`src/rtl/cnn_axi_write_slave.sv`:
```
// AXI4 write-channel slave for the CNN accelerator window.
// Each accepted W beat becomes one registered ctrl_* pulse; one transaction is outstanding at a time.
module cnn_axi_write_slave #(
    parameter int ID_WIDTH = 4
) (
    input  logic                clk,
    input  logic                rst,
    input  logic [ID_WIDTH-1:0] AWID,
    input  logic [31:0]         AWADDR,
    input  logic [7:0]          AWLEN,
    input  logic [2:0]          AWSIZE,
    input  logic [1:0]          AWBURST,
    input  logic                AWVALID,
    output logic                AWREADY,
    input  logic [31:0]         WDATA,
    input  logic [3:0]          WSTRB,
    input  logic                WLAST,
    input  logic                WVALID,
    output logic                WREADY,
    output logic [ID_WIDTH-1:0] BID,
    output logic [1:0]          BRESP,
    output logic                BVALID,
    input  logic                BREADY,
    output logic [31:0]         ctrl_awaddr,
    output logic                ctrl_awvalid,
    output logic [31:0]         ctrl_wdata,
    output logic                ctrl_wvalid
);

    typedef enum logic [1:0] {
        IDLE = 2'd0,
        DATA = 2'd1,
        RESP = 2'd2
    } state_t;

    state_t              r_state;
    state_t              w_nextState;

    logic                r_live;
    logic [ID_WIDTH-1:0] r_awid;
    logic [31:0]         r_awaddr;
    logic [7:0]          r_awlen;
    logic [1:0]          r_awburst;
    logic [8:0]          r_beatCnt;
    logic                r_err;

    logic [31:0]         r_ctrlAddr;
    logic [31:0]         r_ctrlData;
    logic                r_ctrlValid;

    logic                w_awHs;
    logic                w_wHs;
    logic                w_lastBeat;
    logic                w_awErr;
    logic                w_beatErr;
    logic [31:0]         w_beatAddr;

    assign w_awHs     = AWVALID && AWREADY;
    assign w_wHs      = WVALID && WREADY;
    assign w_lastBeat = (r_beatCnt == {1'b0, r_awlen});
    assign w_awErr    = (AWSIZE != 3'b010) || AWBURST[1];
    assign w_beatErr  = (WSTRB != 4'hF) || (WLAST != w_lastBeat);
    assign w_beatAddr = (r_awburst == 2'b00) ? r_awaddr
                                             : r_awaddr + {21'd0, r_beatCnt, 2'b00};

    always_ff @(posedge clk or negedge rst) begin
        if (!rst) begin
            r_state <= IDLE;
        end else begin
            r_state <= w_nextState;
        end
    end

    always_comb begin
        w_nextState = r_state;
        case (r_state)
            IDLE:    if (w_awHs)                w_nextState = DATA;
            DATA:    if (w_wHs && w_lastBeat)   w_nextState = RESP;
            RESP:    if (BREADY)                w_nextState = IDLE;
            default:                            w_nextState = IDLE;
        endcase
    end

    // r_live keeps AWREADY low while reset is held and for the edge that releases it
    always_comb begin
        AWREADY = 1'b0;
        WREADY  = 1'b0;
        BVALID  = 1'b0;
        case (r_state)
            IDLE:    AWREADY = r_live;
            DATA:    WREADY  = 1'b1;
            RESP:    BVALID  = 1'b1;
            default: ;
        endcase
    end

    always_ff @(posedge clk or negedge rst) begin
        if (!rst) begin
            r_live    <= 1'b0;
            r_awid    <= '0;
            r_awaddr  <= '0;
            r_awlen   <= '0;
            r_awburst <= '0;
            r_beatCnt <= '0;
            r_err     <= 1'b0;
        end else begin
            r_live <= 1'b1;
            if (w_awHs) begin
                r_awid    <= AWID;
                r_awaddr  <= AWADDR;
                r_awlen   <= AWLEN;
                r_awburst <= AWBURST;
                r_beatCnt <= '0;
                r_err     <= w_awErr;
            end else if (w_wHs) begin
                r_beatCnt <= r_beatCnt + 9'd1;
                r_err     <= r_err | w_beatErr;
            end
        end
    end

    // Erroneous beats are forwarded unchanged; the error only shows up in BRESP
    always_ff @(posedge clk or negedge rst) begin
        if (!rst) begin
            r_ctrlValid <= 1'b0;
            r_ctrlAddr  <= '0;
            r_ctrlData  <= '0;
        end else begin
            r_ctrlValid <= w_wHs;
            if (w_wHs) begin
                r_ctrlAddr <= w_beatAddr;
                r_ctrlData <= WDATA;
            end
        end
    end

    assign BID          = r_awid;
    assign BRESP        = r_err ? 2'b10 : 2'b00;
    assign ctrl_awaddr  = r_ctrlAddr;
    assign ctrl_wdata   = r_ctrlData;
    assign ctrl_awvalid = r_ctrlValid;
    assign ctrl_wvalid  = r_ctrlValid;

endmodule

```
`config.mk`:
```
export PLATFORM = ihp-sg13g2
export DESIGN_NAME = cnn_axi_write_slave
export DESIGN_NICKNAME = d
export VERILOG_FILES = /design/src/rtl/cnn_axi_write_slave.sv
export SDC_FILE = /design/constraint.sdc
export NUM_CORES = 1
export LEC_CHECK = 0
export BUFFER_PORTS_ARGS = -buffer_cell sg13g2_buf_4
export CAP_MARGIN = 10
export CORE_MARGIN = 22
export CORE_UTILIZATION = 30
export DETAILED_ROUTE_END_ITERATION = 7
export RECOVER_POWER = 50
export SYNTH_ARGS = -nofsm -noshare
export SYNTH_HDL_FRONTEND = slang
export SYNTH_SLANG_ARGS = --single-unit
```
`constraint.sdc`:
```
create_clock -name clk -period 1.8 [get_ports clk]
set_input_delay 0.27 -clock clk [delete_from_list [all_inputs] [get_ports clk]]
set_output_delay 0.27 -clock clk [all_outputs]
set_load 0.05 [all_outputs]
```
Word-level counts from Yosys, hierarchy flattened
Cells that the tools add are included.
Storage, ports and cells
  flip-flop bits (word level): 124
Cells by class
  add/sub/neg operators: 2
  eq/ne operators: 9
  muxes and demuxes: 13
  bitwise logic cells: 1
  reduce and logical (&&, ||, !) cells: 9
Operator list (count)
  32-bit by 11-bit adder with 32-bit output: 1
  32-bit 2-to-1 mux: 1
  9-bit 2-to-1 mux: 2
  9-bit by 1-bit adder with 9-bit output, second input constant: 1
  9-bit by 8-bit equality test with 1-bit output: 1
  2-bit 2-to-1 mux: 4
  2-bit inequality test, second input constant: 3
  2-bit one-hot mux with 3 select lines: 1
  1-bit 2-to-1 mux: 5
  2-bit logical NOT: 2
  4-bit inequality test, second input constant: 1
  1-bit logical AND: 3
  3-bit by 2-bit inequality test with 1-bit output, second input constant: 1
  3-bit AND reduction: 1
  2-bit by 1-bit equality test with 1-bit output, second input constant: 1
  2-bit equality test, second input constant: 1
  1-bit logical OR: 2
  2-bit nonzero test: 1
  1-bit inequality test: 1
  1-bit bitwise OR: 1

Depth between registers and ports, before layout
Gate-level depths: netlist (run 1).
  depth in word-level cells: 6
  gate-level depth with buffers: 10

Worst setup path after synthesis (run 1)
OpenSTA, ideal clock, no wires.
  path kind: reg2reg
  from: reg r_state[0]
  to: reg r_beatCnt[8]
  library setup time: 122 ps
  arrival time: 1639 ps
  data required time: 1678 ps
  slack: 38 ps
  cell stages (with the launch flop): 11
  buffers on the path: 1
  period minus slack after synthesis: 1762 ps
  cells stage by stage: dfrbpq_1 -> nor2b_1 -> nand2_1 -> buf_1 -> inv_1 -> and4_1 -> nand2_1 -> nor2_1 -> nand4_1 -> xor2_1 -> nor2_1
Between the ends
  cells in the longest elaborated chain, start to end: 4
  elaborated cells between the ends (all ways): 8
  those cells by class: eq/ne (1); mux (3); reduce/logical (4)
RTL lines
  start: declaration: line 36  | state_t r_state;
  start signal: assignment: line 70  | r_state <= w_nextState;
  2-bit by 1-bit equality test with 1-bit output: line 89  | case (r_state)
  1-bit 2-to-1 mux: line 89
  via WREADY: line 19  | output logic WREADY,
  1-bit logical AND: line 59  | assign w_wHs = WVALID && WREADY;
  2-bit nonzero test (no source line)
  end signal: assignment: line 116  | r_beatCnt <= r_beatCnt + 9'd1;
  end: declaration: line 44  | logic [8:0] r_beatCnt;
The timed path passes the listed nets, and every way through them passes these cells.
A chain may end at the register's enable or synchronous reset.

Final worst setup path (run 1)
  from: reg r_awaddr[2]
  to: reg r_ctrlAddr[23] (netlist: ctrl_awaddr[23])
Between the ends
  cells in the longest elaborated chain, start to end: 2
RTL lines
  start: declaration: line 41  | logic [31:0] r_awaddr;
  start signal: assignment: line 101  | r_awaddr <= '0;
  start signal: assignment: line 110  | r_awaddr <= AWADDR;
  32-bit by 11-bit adder with 32-bit output: line 64  | : r_awaddr + {21'd0, r_beatCnt, 2'b00};
  32-bit 2-to-1 mux: line 63  | assign w_beatAddr = (r_awburst == 2'b00) ? r_awaddr
  end signal: assignment: line 131  | r_ctrlAddr <= w_beatAddr;
  end: declaration: line 47  | logic [31:0] r_ctrlAddr;
No other way between the ends.

==> results.md, run 1 <==
- Synth Instances: 501
- Slowest stage delay, CP: 0.24 ns
- CTS tree: built
- Syn Std Cell Area: 10400 um^2
- Endpoints failing setup: 0
- #FFs+latches synth: 124
- Cell Chain, Critical Path: a21oi_2, a221oi_1, a221oi_1, o21ai_1, and2_2, buf_1, nand4_1, xor2_1, o21ai_1
- # Taps: 0
- Fin crit share: 91.2%
- First-pass GRT wire length: 33200 um
- Status: finished, violations left
- Main synth FF type: dfrbpq_1
- Syn Nets: 592
- Number of H-tree levels: 5
- Clk slew on worst S/H paths: 0.02 ns
- Sink Count: 124
- DR pass1 iterations: 4
- Commonest cells in the netlist: dfrbpq_1 (124), mux2_1 (76), nand2_1 (57)
- Core area: 33700 um^2
- Crit path DAT: 1.88 ns
- Overflow after GRT: 0
- DRC violations left: 0
- Detail Placement HPWL: 18000 um
- Synth top area cells: dfrbpq_1 (59%), mux2_1 (13%), xnor2_1 (4.5%)
- Initial antenna violation count: 0
- Worst-Skew Late Latency: 0.37 ns
- Nets: 839
- Synth area leader: dfrbpq_1
- Hold Buf Count CTS: 0
- RSZ-0062 raised after global routing: false
- Die Wd: 230 um
- Clk root buf: buf_8
- CP Buf/Inv Count: 1
- Total CTS buffers: 49
- Via count: 4137
- IO Pins: 166
- Sequential share of the synthesized area: 58.6%
- GRT Total Usage: 5.78%
- Post-route setup slack: 0.159 ns
- Minimum clock period: 1.64 ns
- Ant diodes: 0
- Synth Area per Inst: 20.7 um^2
- Slew margin rel.: 86.8%
- Max Cap Viol: 0
- HP Class: in -> reg
- Delay-heaviest family, CP: compound AO/OA/AOI/OAI gates
- Initial core utilization: 30.8%
- Max-fanout violation count: 1
- Critical path type: reg -> reg
- Most common cell in the netlist: dfrbpq_1
- Final Hold Violating Endpoints: 0
- Fin. max-slew vios: 0
- FMAX: 609 MHz
- Avg WL per Cell: 29.8 um
- CP max stage cell: a221oi_1
- Full die area: 52800 um^2
- Number of distinct library cells after synthesis: 31
- CTS Buffer Depth: 3
- GP Congestion: 0.528
- Vias in the first global route: 4552
- FP Rows: 48
- Max FO, Critical Path: 6
- Failing checks: max-fanout violations
- Leakage: 1340 nW
- Drt via density: 5.52
- Area grow syn2layout: 37.1%
- Worst Max-Slew Pin Slew: 0.331 ns
- Clock Skew: 0.00442 ns
- CP Capture Type: register
- Required @ worst endpoint: 2.04 ns
- Starting DRC count in detailed routing: 151
- Synth warn: 1
- Die Ht: 230 um
- Share of post-route cells with drive strength above 1: 25.1%
- Crit path launch type: register
- Power, Total: 13.0 mW
- Port bufs: 164
- Largest net degree at the start of global routing: 17
- Power per cell area: 916 nW/um^2
- Routed WL: 22300 um
- Dpl ws: -0.00387 ns
- Yosys top cell area share: 58.6%
- Maximum vdd ir drop: 16.4 mV
- Post-DRT Antenna Nets: 0
-- final timing paths --
path | endpoint | from | depth (start not counted) | slack [ns]
setup / recovery | ctrl_awaddr[23] | r_awaddr[2] | 9 | 0.16
hold / removal | r_awaddr[6] | AWADDR[6] | 3 | 0.07
setup reg to reg | ctrl_awaddr[23] | r_awaddr[2] | 9 | 0.16
hold reg to reg | ctrl_awaddr[19] | ctrl_awaddr[19] | 2 | 0.28
max in group asynchronous | ctrl_wdata[4] | rst | 3 | 1.02
min in group asynchronous | r_beatCnt[1] | rst | 1 | 0.24
-- registers in the layout, indices dropped and copies added, names as in the netlist --
| register | flops |
|---|---|
| BID | 4 |
| ctrl_awaddr | 32 |
| ctrl_awvalid | 1 |
| ctrl_wdata | 32 |
| r_awaddr | 32 |
| r_awburst | 2 |
| r_awlen | 8 |
| r_beatCnt | 9 |
| r_err | 1 |
| r_live | 1 |
| r_state | 2 |
-- layout by cell type, fill, tap and decap left out --
master and n:
dfrbpq_2 1, buf_8 33, nand2_1 57, nor4_1 3, tiehi 1, nor2_1 32, inv_1 16, a22oi_1 4
o21ai_1 44, or2_1 3, buf_1 92, xor2_1 21, nand4_1 7, nor3_1 6, a21oi_2 1, tielo 1
nand3_1 11, or3_1 2, and3_1 1, nand2b_1 2, xnor2_1 32, buf_2 7, nand3b_1 2, buf_4 129
and4_1 4, and2_1 5, buf_16 16, mux2_1 76, nor2b_1 3, and2_2 1, a221oi_1 4, dfrbpq_1 123
a21oi_1 6, a21o_1 4
-- logic make-up (layout without fill, tap and decap cells) --
group,after synthesis,count (layout),synth area share [%]
AOI/OAI and AO/OA,63,63,5.93
xor gates and xnor gates,53,53,7.42
buffers and inverters,44,293,3.41
DFF,124,124,58.6
muxes,76,76,13.3
other,2,2,0.140
and+or+nand+nor,139,139,11.2
-- report_power, final --
| part | switching (mW) | total, mW | internal (mW) |
|---|---|---|---|
| logic | 2.05 | 3.48 | 1.43 |
| clock network | 1.03 | 3.67 | 2.64 |
| registers | 0.562 | 5.87 | 5.31 |
-- through the flow --
step | hold slack [ns] | TNS (ns) | cells | util (%) | instance area (um^2)
final | 0.0655 | 0 | 750 | 42.2 | 14200
after global routing | 0.0369 | 0 | 750 | 42.2 | 14200
after CTS | 0.0440 | 0 | 747 | 42.9 | 14400
after detailed placement | 0.279 | -0.00579 | 693 | 38.3 | 12900
after global placement | 0.277 | 0 | 693 | 38.3 | 12900
after floorplan | 0.298 | 0 | 501 | - | 10400
-- area by class of cell --
| class | instances | area (um^2) |
|---|---|---|
| multi-input combinational | 331 | 3930 |
| clock buffer | 49 | 1500 |
| sequential | 124 | 6080 |
| fill | 2004 | 19500 |
| clock inverter | 4 | 21.8 |
| timing repair buffer | 228 | 2600 |
| inverter | 12 | 65.3 |
| tie | 2 | 14.5 |
-- timing repair --
item	4_1_cts	5_1_grt
setup buffers	1	3
resized for setup	0	3
pin swaps	1	5
endpoints found under the setup margin	2	8
-- per-layer routing --
layer | routed length, um | share of wire [%] | GRT usage, %
Metal2 | 11600 | 52 | 13.5
Metal3 | 10700 | 48 | 9.98
Metal4 | 112 | 0.50 | 0
Metal5 | 0 | 0 | 0
-- tightest hold or removal path: cells and delay by family --
kind	cells	cell delay, ns
buffers and inverters	1	0.06
AOI/OAI and AO/OA	1	0.04
and+or+nand+nor	1	0.03
Note: power is estimated with default switching activity, not from simulation.
==> run 2, diff against run 1 <==
RECOVER_POWER = 25   (was 50)
SLEW_MARGIN = 10   (was not set)
==> run 2 against run 1 <==
- the flow still finishes with violations (max-fanout violations)
- clock-buffer cell count unchanged
- first-iteration DRC count down 7.3%
- utilization up 0.75 points
- total power up 1.6%
- design area up 1.8%
- via count down 0.39%
- maximum frequency up 0.20%
- largest cell class unchanged
==> results.md, run 2 (synthesis gave the netlist of run 1 again) <==
- Via count: 4121 (was 4137)
- Hold_ws: 0.0661 ns (was 0.0655 ns)
- Port bufs: 164 (unchanged)
- HP Class: in -> reg (unchanged)
- DRC violations left: 0 (unchanged)
- Area grow syn2layout: 39.6% (was 37.1%)
- GP Congestion: 0.528 (unchanged)
- DR pass1 iterations: 5 (was 4)
- Endpoints failing setup: 0 (unchanged)
- Clock Skew: 0.00483 ns (was 0.00442 ns)
- Highest-count cells in the layout ignoring fill and taps: buf_4 (164), dfrbpq_1 (123), mux2_1 (76) (was buf_4 (129), dfrbpq_1 (123), buf_1 (92))
- RR Endpoint: ctrl_awaddr[23] (unchanged)
- Power per cell area: 914 nW/um^2 (was 916 nW/um^2)
- Worst Max-Slew Pin Slew: 0.331 ns (about the same)
- First-pass GRT wire length: 33200 um (unchanged)
- Avg WL per Cell: 29.8 um (about the same)
- Largest net degree at the start of global routing: 17 (unchanged)
- FP Rows: 48 (unchanged)
- CTS tree: built (unchanged)
- Initial core utilization: 30.8% (unchanged)
- Post-Layout Cell Count: 750 (unchanged)
- Full die area: 52800 um^2 (unchanged)
- Dpl ws: -0.00387 ns (unchanged)
- FF-to-FF path depth: 9 (unchanged)
- Placed cell areas: 12900 um^2 (unchanged)
- Slew margin rel.: 86.8% (about the same)
- Most common cell after layout, fill and taps aside: buf_4 (unchanged)
- Core area: 33700 um^2 (unchanged)
- Power, Total: 13.2 mW (was 13.0 mW)
- Max FO, Critical Path: 6 (unchanged)
- Max Cap Viol: 0 (unchanged)
- Hold Buf Count CTS: 0 (unchanged)
- Number of H-tree levels: 5 (unchanged)
- Worst-Skew Late Latency: 0.37 ns (about the same)
- Hold Path Origin: AWADDR[4] (was AWADDR[6])
- R2r setup slk: 0.16 ns (about the same)
- GRT Total Usage: 5.78% (unchanged)
- Minimum clock period: 1.64 ns (about the same)
- # Taps: 0 (unchanged)
- Ant diodes: 0 (unchanged)
- Failing checks: max-fanout violations (unchanged)
- Die Wd: 230 um (unchanged)
- Fin. max-slew vios: 0 (unchanged)
- CTS Buffer Depth: 3 (unchanged)
- Overflow after GRT: 0 (unchanged)
- IO Pins: 166 (unchanged)
- Leakage: 1330 nW (was 1340 nW)
- Dpl cells: 693 (unchanged)
- Initial antenna violation count: 0 (unchanged)
- Sink Count: 124 (unchanged)
- Routed WL: 22300 um (about the same)
- Status: finished, violations left (unchanged)
- Final Hold Violating Endpoints: 0 (unchanged)
- Crit path DAT: 1.87 ns (was 1.88 ns)
- Post-route setup slack: 0.163 ns (was 0.159 ns)
- Vias in the first global route: 4552 (unchanged)
- Crit path launch type: register (unchanged)
- Die Ht: 230 um (unchanged)
- Final setup TNS: 0 ns (unchanged)
- Critical path type: reg -> reg (unchanged)
- Clk root buf: buf_8 (unchanged)
- Starting DRC count in detailed routing: 140 (was 151)
- Fin area: 14500 um^2 (was 14200 um^2)
- Nets: 839 (unchanged)
- Total CTS buffers: 49 (unchanged)
- Clk slew on worst S/H paths: 0.02 ns (about the same)
- WHS Path Cells: 3 (unchanged)
- Final core utilization: 42.9% (was 42.2%)
- Maximum vdd ir drop: 18.0 mV (was 16.4 mV)
- Worst R2R Start: r_awaddr[2] (unchanged)
- Max-fanout violation count: 1 (unchanged)
- Share of post-route cells with drive strength above 1: 29.7% (was 25.1%)
- Post-DRT Antenna Nets: 0 (unchanged)
- Worst Hold Endpoint: r_awaddr[4] (was r_awaddr[6])
- Drt via density: 5.49 (was 5.52)
- CP Capture Type: register (unchanged)
- Required @ worst endpoint: 2.04 ns (about the same)
- Detail Placement HPWL: 18000 um (unchanged)
- Fin crit share: 91.0% (was 91.2%)
- FMAX: 611 MHz (was 609 MHz)
- RSZ-0062 raised after global routing: false (unchanged)
-- run 2: report_power, final --
group | total (mW) | internal [mW] | switching (mW)
registers | 5.89 | 5.31 | 0.578
logic | 3.67 | 1.63 | 2.04
clock network | 3.67 | 2.63 | 1.03
-- run 2: how the worst max path moves through the flow --
stage,start,endpoint,slack [ns]
finish,r_awaddr[2],ctrl_awaddr[23],0.16
detailed placement,r_awaddr[2],ctrl_awaddr[18],-0.004
CTS,r_awaddr[2],ctrl_awaddr[18],0.05
floorplan,r_state[0],r_beatCnt[8],0.04
global route,r_awaddr[2],ctrl_awaddr[18],0.02
global placement,r_awaddr[2],ctrl_awaddr[18],0.09
-- run 2: area by class of cell --
class,instances,area [um^2]
inverter,12,65.3
clock inverter,4,21.8
multi-input combinational,331,3930
sequential,124,6080
tie,2,14.5
fill,1981,19200
clock buffer,49,1500
timing repair buffer,228,2860
-- run 2: routing by layer --
metal   GRT usage [%]  routed length [um]
Metal5              0                   0
Metal2           13.5               11400
Metal3           9.98               10700
Metal4              0                 232
-- run 2: critical path, cell delays in order, from the launching register on --
cell	delay [ns]
dfrbpq_1	0.23
a21oi_2	0.11
a221oi_1	0.24
a221oi_1	0.14
o21ai_1	0.18
and2_2	0.19
buf_1	0.09
nand4_1	0.13
xor2_1	0.12
o21ai_1	0.08
-- run 2: timing repair --
item | in CTS | in global routing
gates resized for setup | 0 | 3
pin swaps | 1 | 5
gates cloned | 0 | 0
setup buffers | 1 | 3
endpoints found under the setup margin | 2 | 8
hold endpoints to repair | 0 | 0
==> run 3, diff against run 2 <==
ABC_CLOCK_PERIOD_IN_PS = 1800   (was not set)
SETUP_SLACK_MARGIN = 0.4   (was not set)
==> run 3 against run 2 <==
- the flow still finishes with violations (max-fanout violations)
- clock power hardly changed
- hold slack better by 0.00064 ns
- combinational power is 4% higher
- non-clock buffer count is 29 higher
- clock skew is 0.0031 ns higher
- critical path type unchanged
- critical path depth stayed put
- cell count is 3.9% higher
- critical endpoint is now ctrl_awaddr[27]
- clock-buffer cell count stayed put
- flip-flop and latch count stayed put
==> results.md, run 3 (synthesis gave the netlist of run 1 again) <==
- Status: finished, violations left (unchanged)
- Failing checks: max-fanout violations (unchanged)
- DR pass1 iterations: 4 (was 5)
- Full die area: 52800 um^2 (unchanged)
- Power per cell area: 904 nW/um^2 (was 914 nW/um^2)
- Final Hold Violating Endpoints: 0 (unchanged)
- Via count: 4341 (was 4121)
- Final setup TNS: 0 ns (unchanged)
- Critical path type: reg -> reg (unchanged)
- Ant diodes: 0 (unchanged)
- RSZ-0062 raised after global routing: true (was false)
- Post-Layout Cell Count: 779 (was 750)
- Fin. max-slew vios: 0 (unchanged)
- HP Class: in -> reg (unchanged)
- Routed WL: 23200 um (was 22300 um)
- Starting DRC count in detailed routing: 127 (was 140)
- CTS tree: built (unchanged)
- Area grow syn2layout: 43.2% (was 39.6%)
- Total CTS buffers: 49 (unchanged)
- # Taps: 0 (unchanged)
- Worst Max-Slew Pin Slew: 0.343 ns (was 0.331 ns)
- Number of H-tree levels: 5 (unchanged)
- Worst-Skew Late Latency: 0.37 ns (about the same)
- Fillers: 1978 (was 1981)
- Final core utilization: 44.0% (was 42.9%)
- CP Capture Type: register (unchanged)
- Fin crit share: 88.3% (was 91.0%)
- Most common cell after layout, fill and taps aside: buf_4 (unchanged)
- Required @ worst endpoint: 2.04 ns (about the same)
- GP Congestion: 0.571 (was 0.528)
- Share of post-route cells with drive strength above 1: 33.4% (was 29.7%)
- FMAX: 629 MHz (was 611 MHz)
- Dpl cells: 693 (unchanged)
- Slew margin rel.: 86.3% (was 86.8%)
- CP max stage cell: a221oi_1 (unchanged)
- Sink Count: 124 (unchanged)
- Leakage: 1310 nW (was 1330 nW)
- Overflow after GRT: 0 (unchanged)
- Initial core utilization: 30.8% (unchanged)
- First-pass GRT wire length: 34400 um (was 33200 um)
- Hold Buf Count CTS: 0 (unchanged)
- Max Cap Viol: 0 (unchanged)
- Endpoints failing setup: 0 (unchanged)
- Avg WL per Cell: 29.7 um (was 29.8 um)
- Power, Total: 13.4 mW (was 13.2 mW)
- Max FO, Critical Path: 4 (was 6)
- Vias in the first global route: 4738 (was 4552)
- Drt via density: 5.57 (was 5.49)
- Detail Placement HPWL: 17900 um (was 18000 um)
- Die Ht: 230 um (unchanged)
- Port bufs: 164 (unchanged)
- Delay-heaviest family, CP: compound AO/OA/AOI/OAI gates (unchanged)
- Highest-count cells in the layout ignoring fill and taps: buf_4 (166), dfrbpq_1 (116), buf_1 (80) (was buf_4 (164), dfrbpq_1 (123), mux2_1 (76))
- FP Rows: 48 (unchanged)
- Minimum clock period: 1.59 ns (was 1.64 ns)
- Slowest stage delay, CP: 0.23 ns (was 0.24 ns)
- Cell Chain, Critical Path: nand3_1, a221oi_1, a221oi_1, o21ai_1, buf_2, and4_1, nand3_1, xor2_1, o21ai_1 (was a21oi_2, a221oi_1, a221oi_1, o21ai_1, and2_2, buf_1, nand4_1, xor2_1, o21ai_1)
- Nets: 868 (was 839)
- Post-DRT Antenna Nets: 0 (unchanged)
- CP Buf/Inv Count: 1 (unchanged)
- IO Pins: 166 (unchanged)
- Core area: 33700 um^2 (unchanged)
- Area occupied by multi-input gates: 4040 um^2 (was 3930 um^2)
- Crit path launch type: register (unchanged)
- Clk slew on worst S/H paths: 0.02 ns (about the same)
- GRT Total Usage: 5.90% (was 5.78%)
- Initial antenna violation count: 0 (unchanged)
- Crit path DAT: 1.83 ns (was 1.87 ns)
- Reg area: 6090 um^2 (was 6080 um^2)
- Max-fanout violation count: 1 (unchanged)
- Hold_ws: 0.0668 ns (was 0.0661 ns)
- Clk root buf: buf_8 (unchanged)
- Largest net degree at the start of global routing: 17 (unchanged)
- Maximum vdd ir drop: 15.9 mV (was 18.0 mV)
- Die Wd: 230 um (unchanged)
- DRC violations left: 0 (unchanged)
- Clock Skew: 0.00794 ns (was 0.00483 ns)
- CTS Buffer Depth: 3 (unchanged)
[run 3: tightest hold or removal path, cell delays in order]
cell	delay (ns)
buf_4	0.06
nand2_1	0.03
o21ai_1	0.04
[run 3: worst paths after layout]
| kind | from | to | slack [ns] | depth (start not counted) |
|---|---|---|---|---|
| worst max-delay path | r_beatCnt[0] | ctrl_awaddr[27] | 0.21 | 9 |
| worst min-delay path | AWADDR[28] | r_awaddr[28] | 0.07 | 3 |
| worst max register to register | r_beatCnt[0] | ctrl_awaddr[27] | 0.21 | 9 |
| worst min register to register | ctrl_awaddr[20] | ctrl_awaddr[20] | 0.28 | 2 |
| max in group asynchronous | rst | ctrl_wdata[2] | 1.02 | 3 |
| min in group asynchronous | rst | ctrl_awaddr[6] | 0.38 | 2 |
[run 3: what timing repair did]
action,4_1_cts,5_1_grt
endpoints found under the setup margin,34,43
setup buffers,19,14
resized for setup,25,11
pin swaps,12,20
[run 3: stage by stage]
stage	setup slack (ns)	area (um^2)
2_1_floorplan	0.225	10400
3_3_place_gp	0.126	12900
3_5_place_dp	0.0779	12900
4_1_cts	0.276	14700
5_1_grt	0.139	14800
6_report	0.211	14800
[run 3: metal layers]
metal / track usage [%] / up-vias / routed length [um]
Metal5: 0 / - / 0
Metal1: - / 2361 / -
Metal2: 13.5 / 1930 / 11600
Metal3: 10.4 / 50 / 11300
Metal4: 0 / 0 / 243
[run 3: where the power goes]
group / internal (mW) / switching, mW
sequential: 5.32 / 0.593
clock: 2.64 / 1.05
combinational: 1.70 / 2.12
total: 9.66 / 3.76
[run 3: cell type report]
cell class              count  share of cell area (%)
clock buffers              49                    10.1
clock inverters             4                   0.147
inverters                  12                   0.477
multi-input cells         331                    27.2
flip-flops and latches    124                    41.0
tie cells                   2                  0.0978
repair buffers            257                    20.9
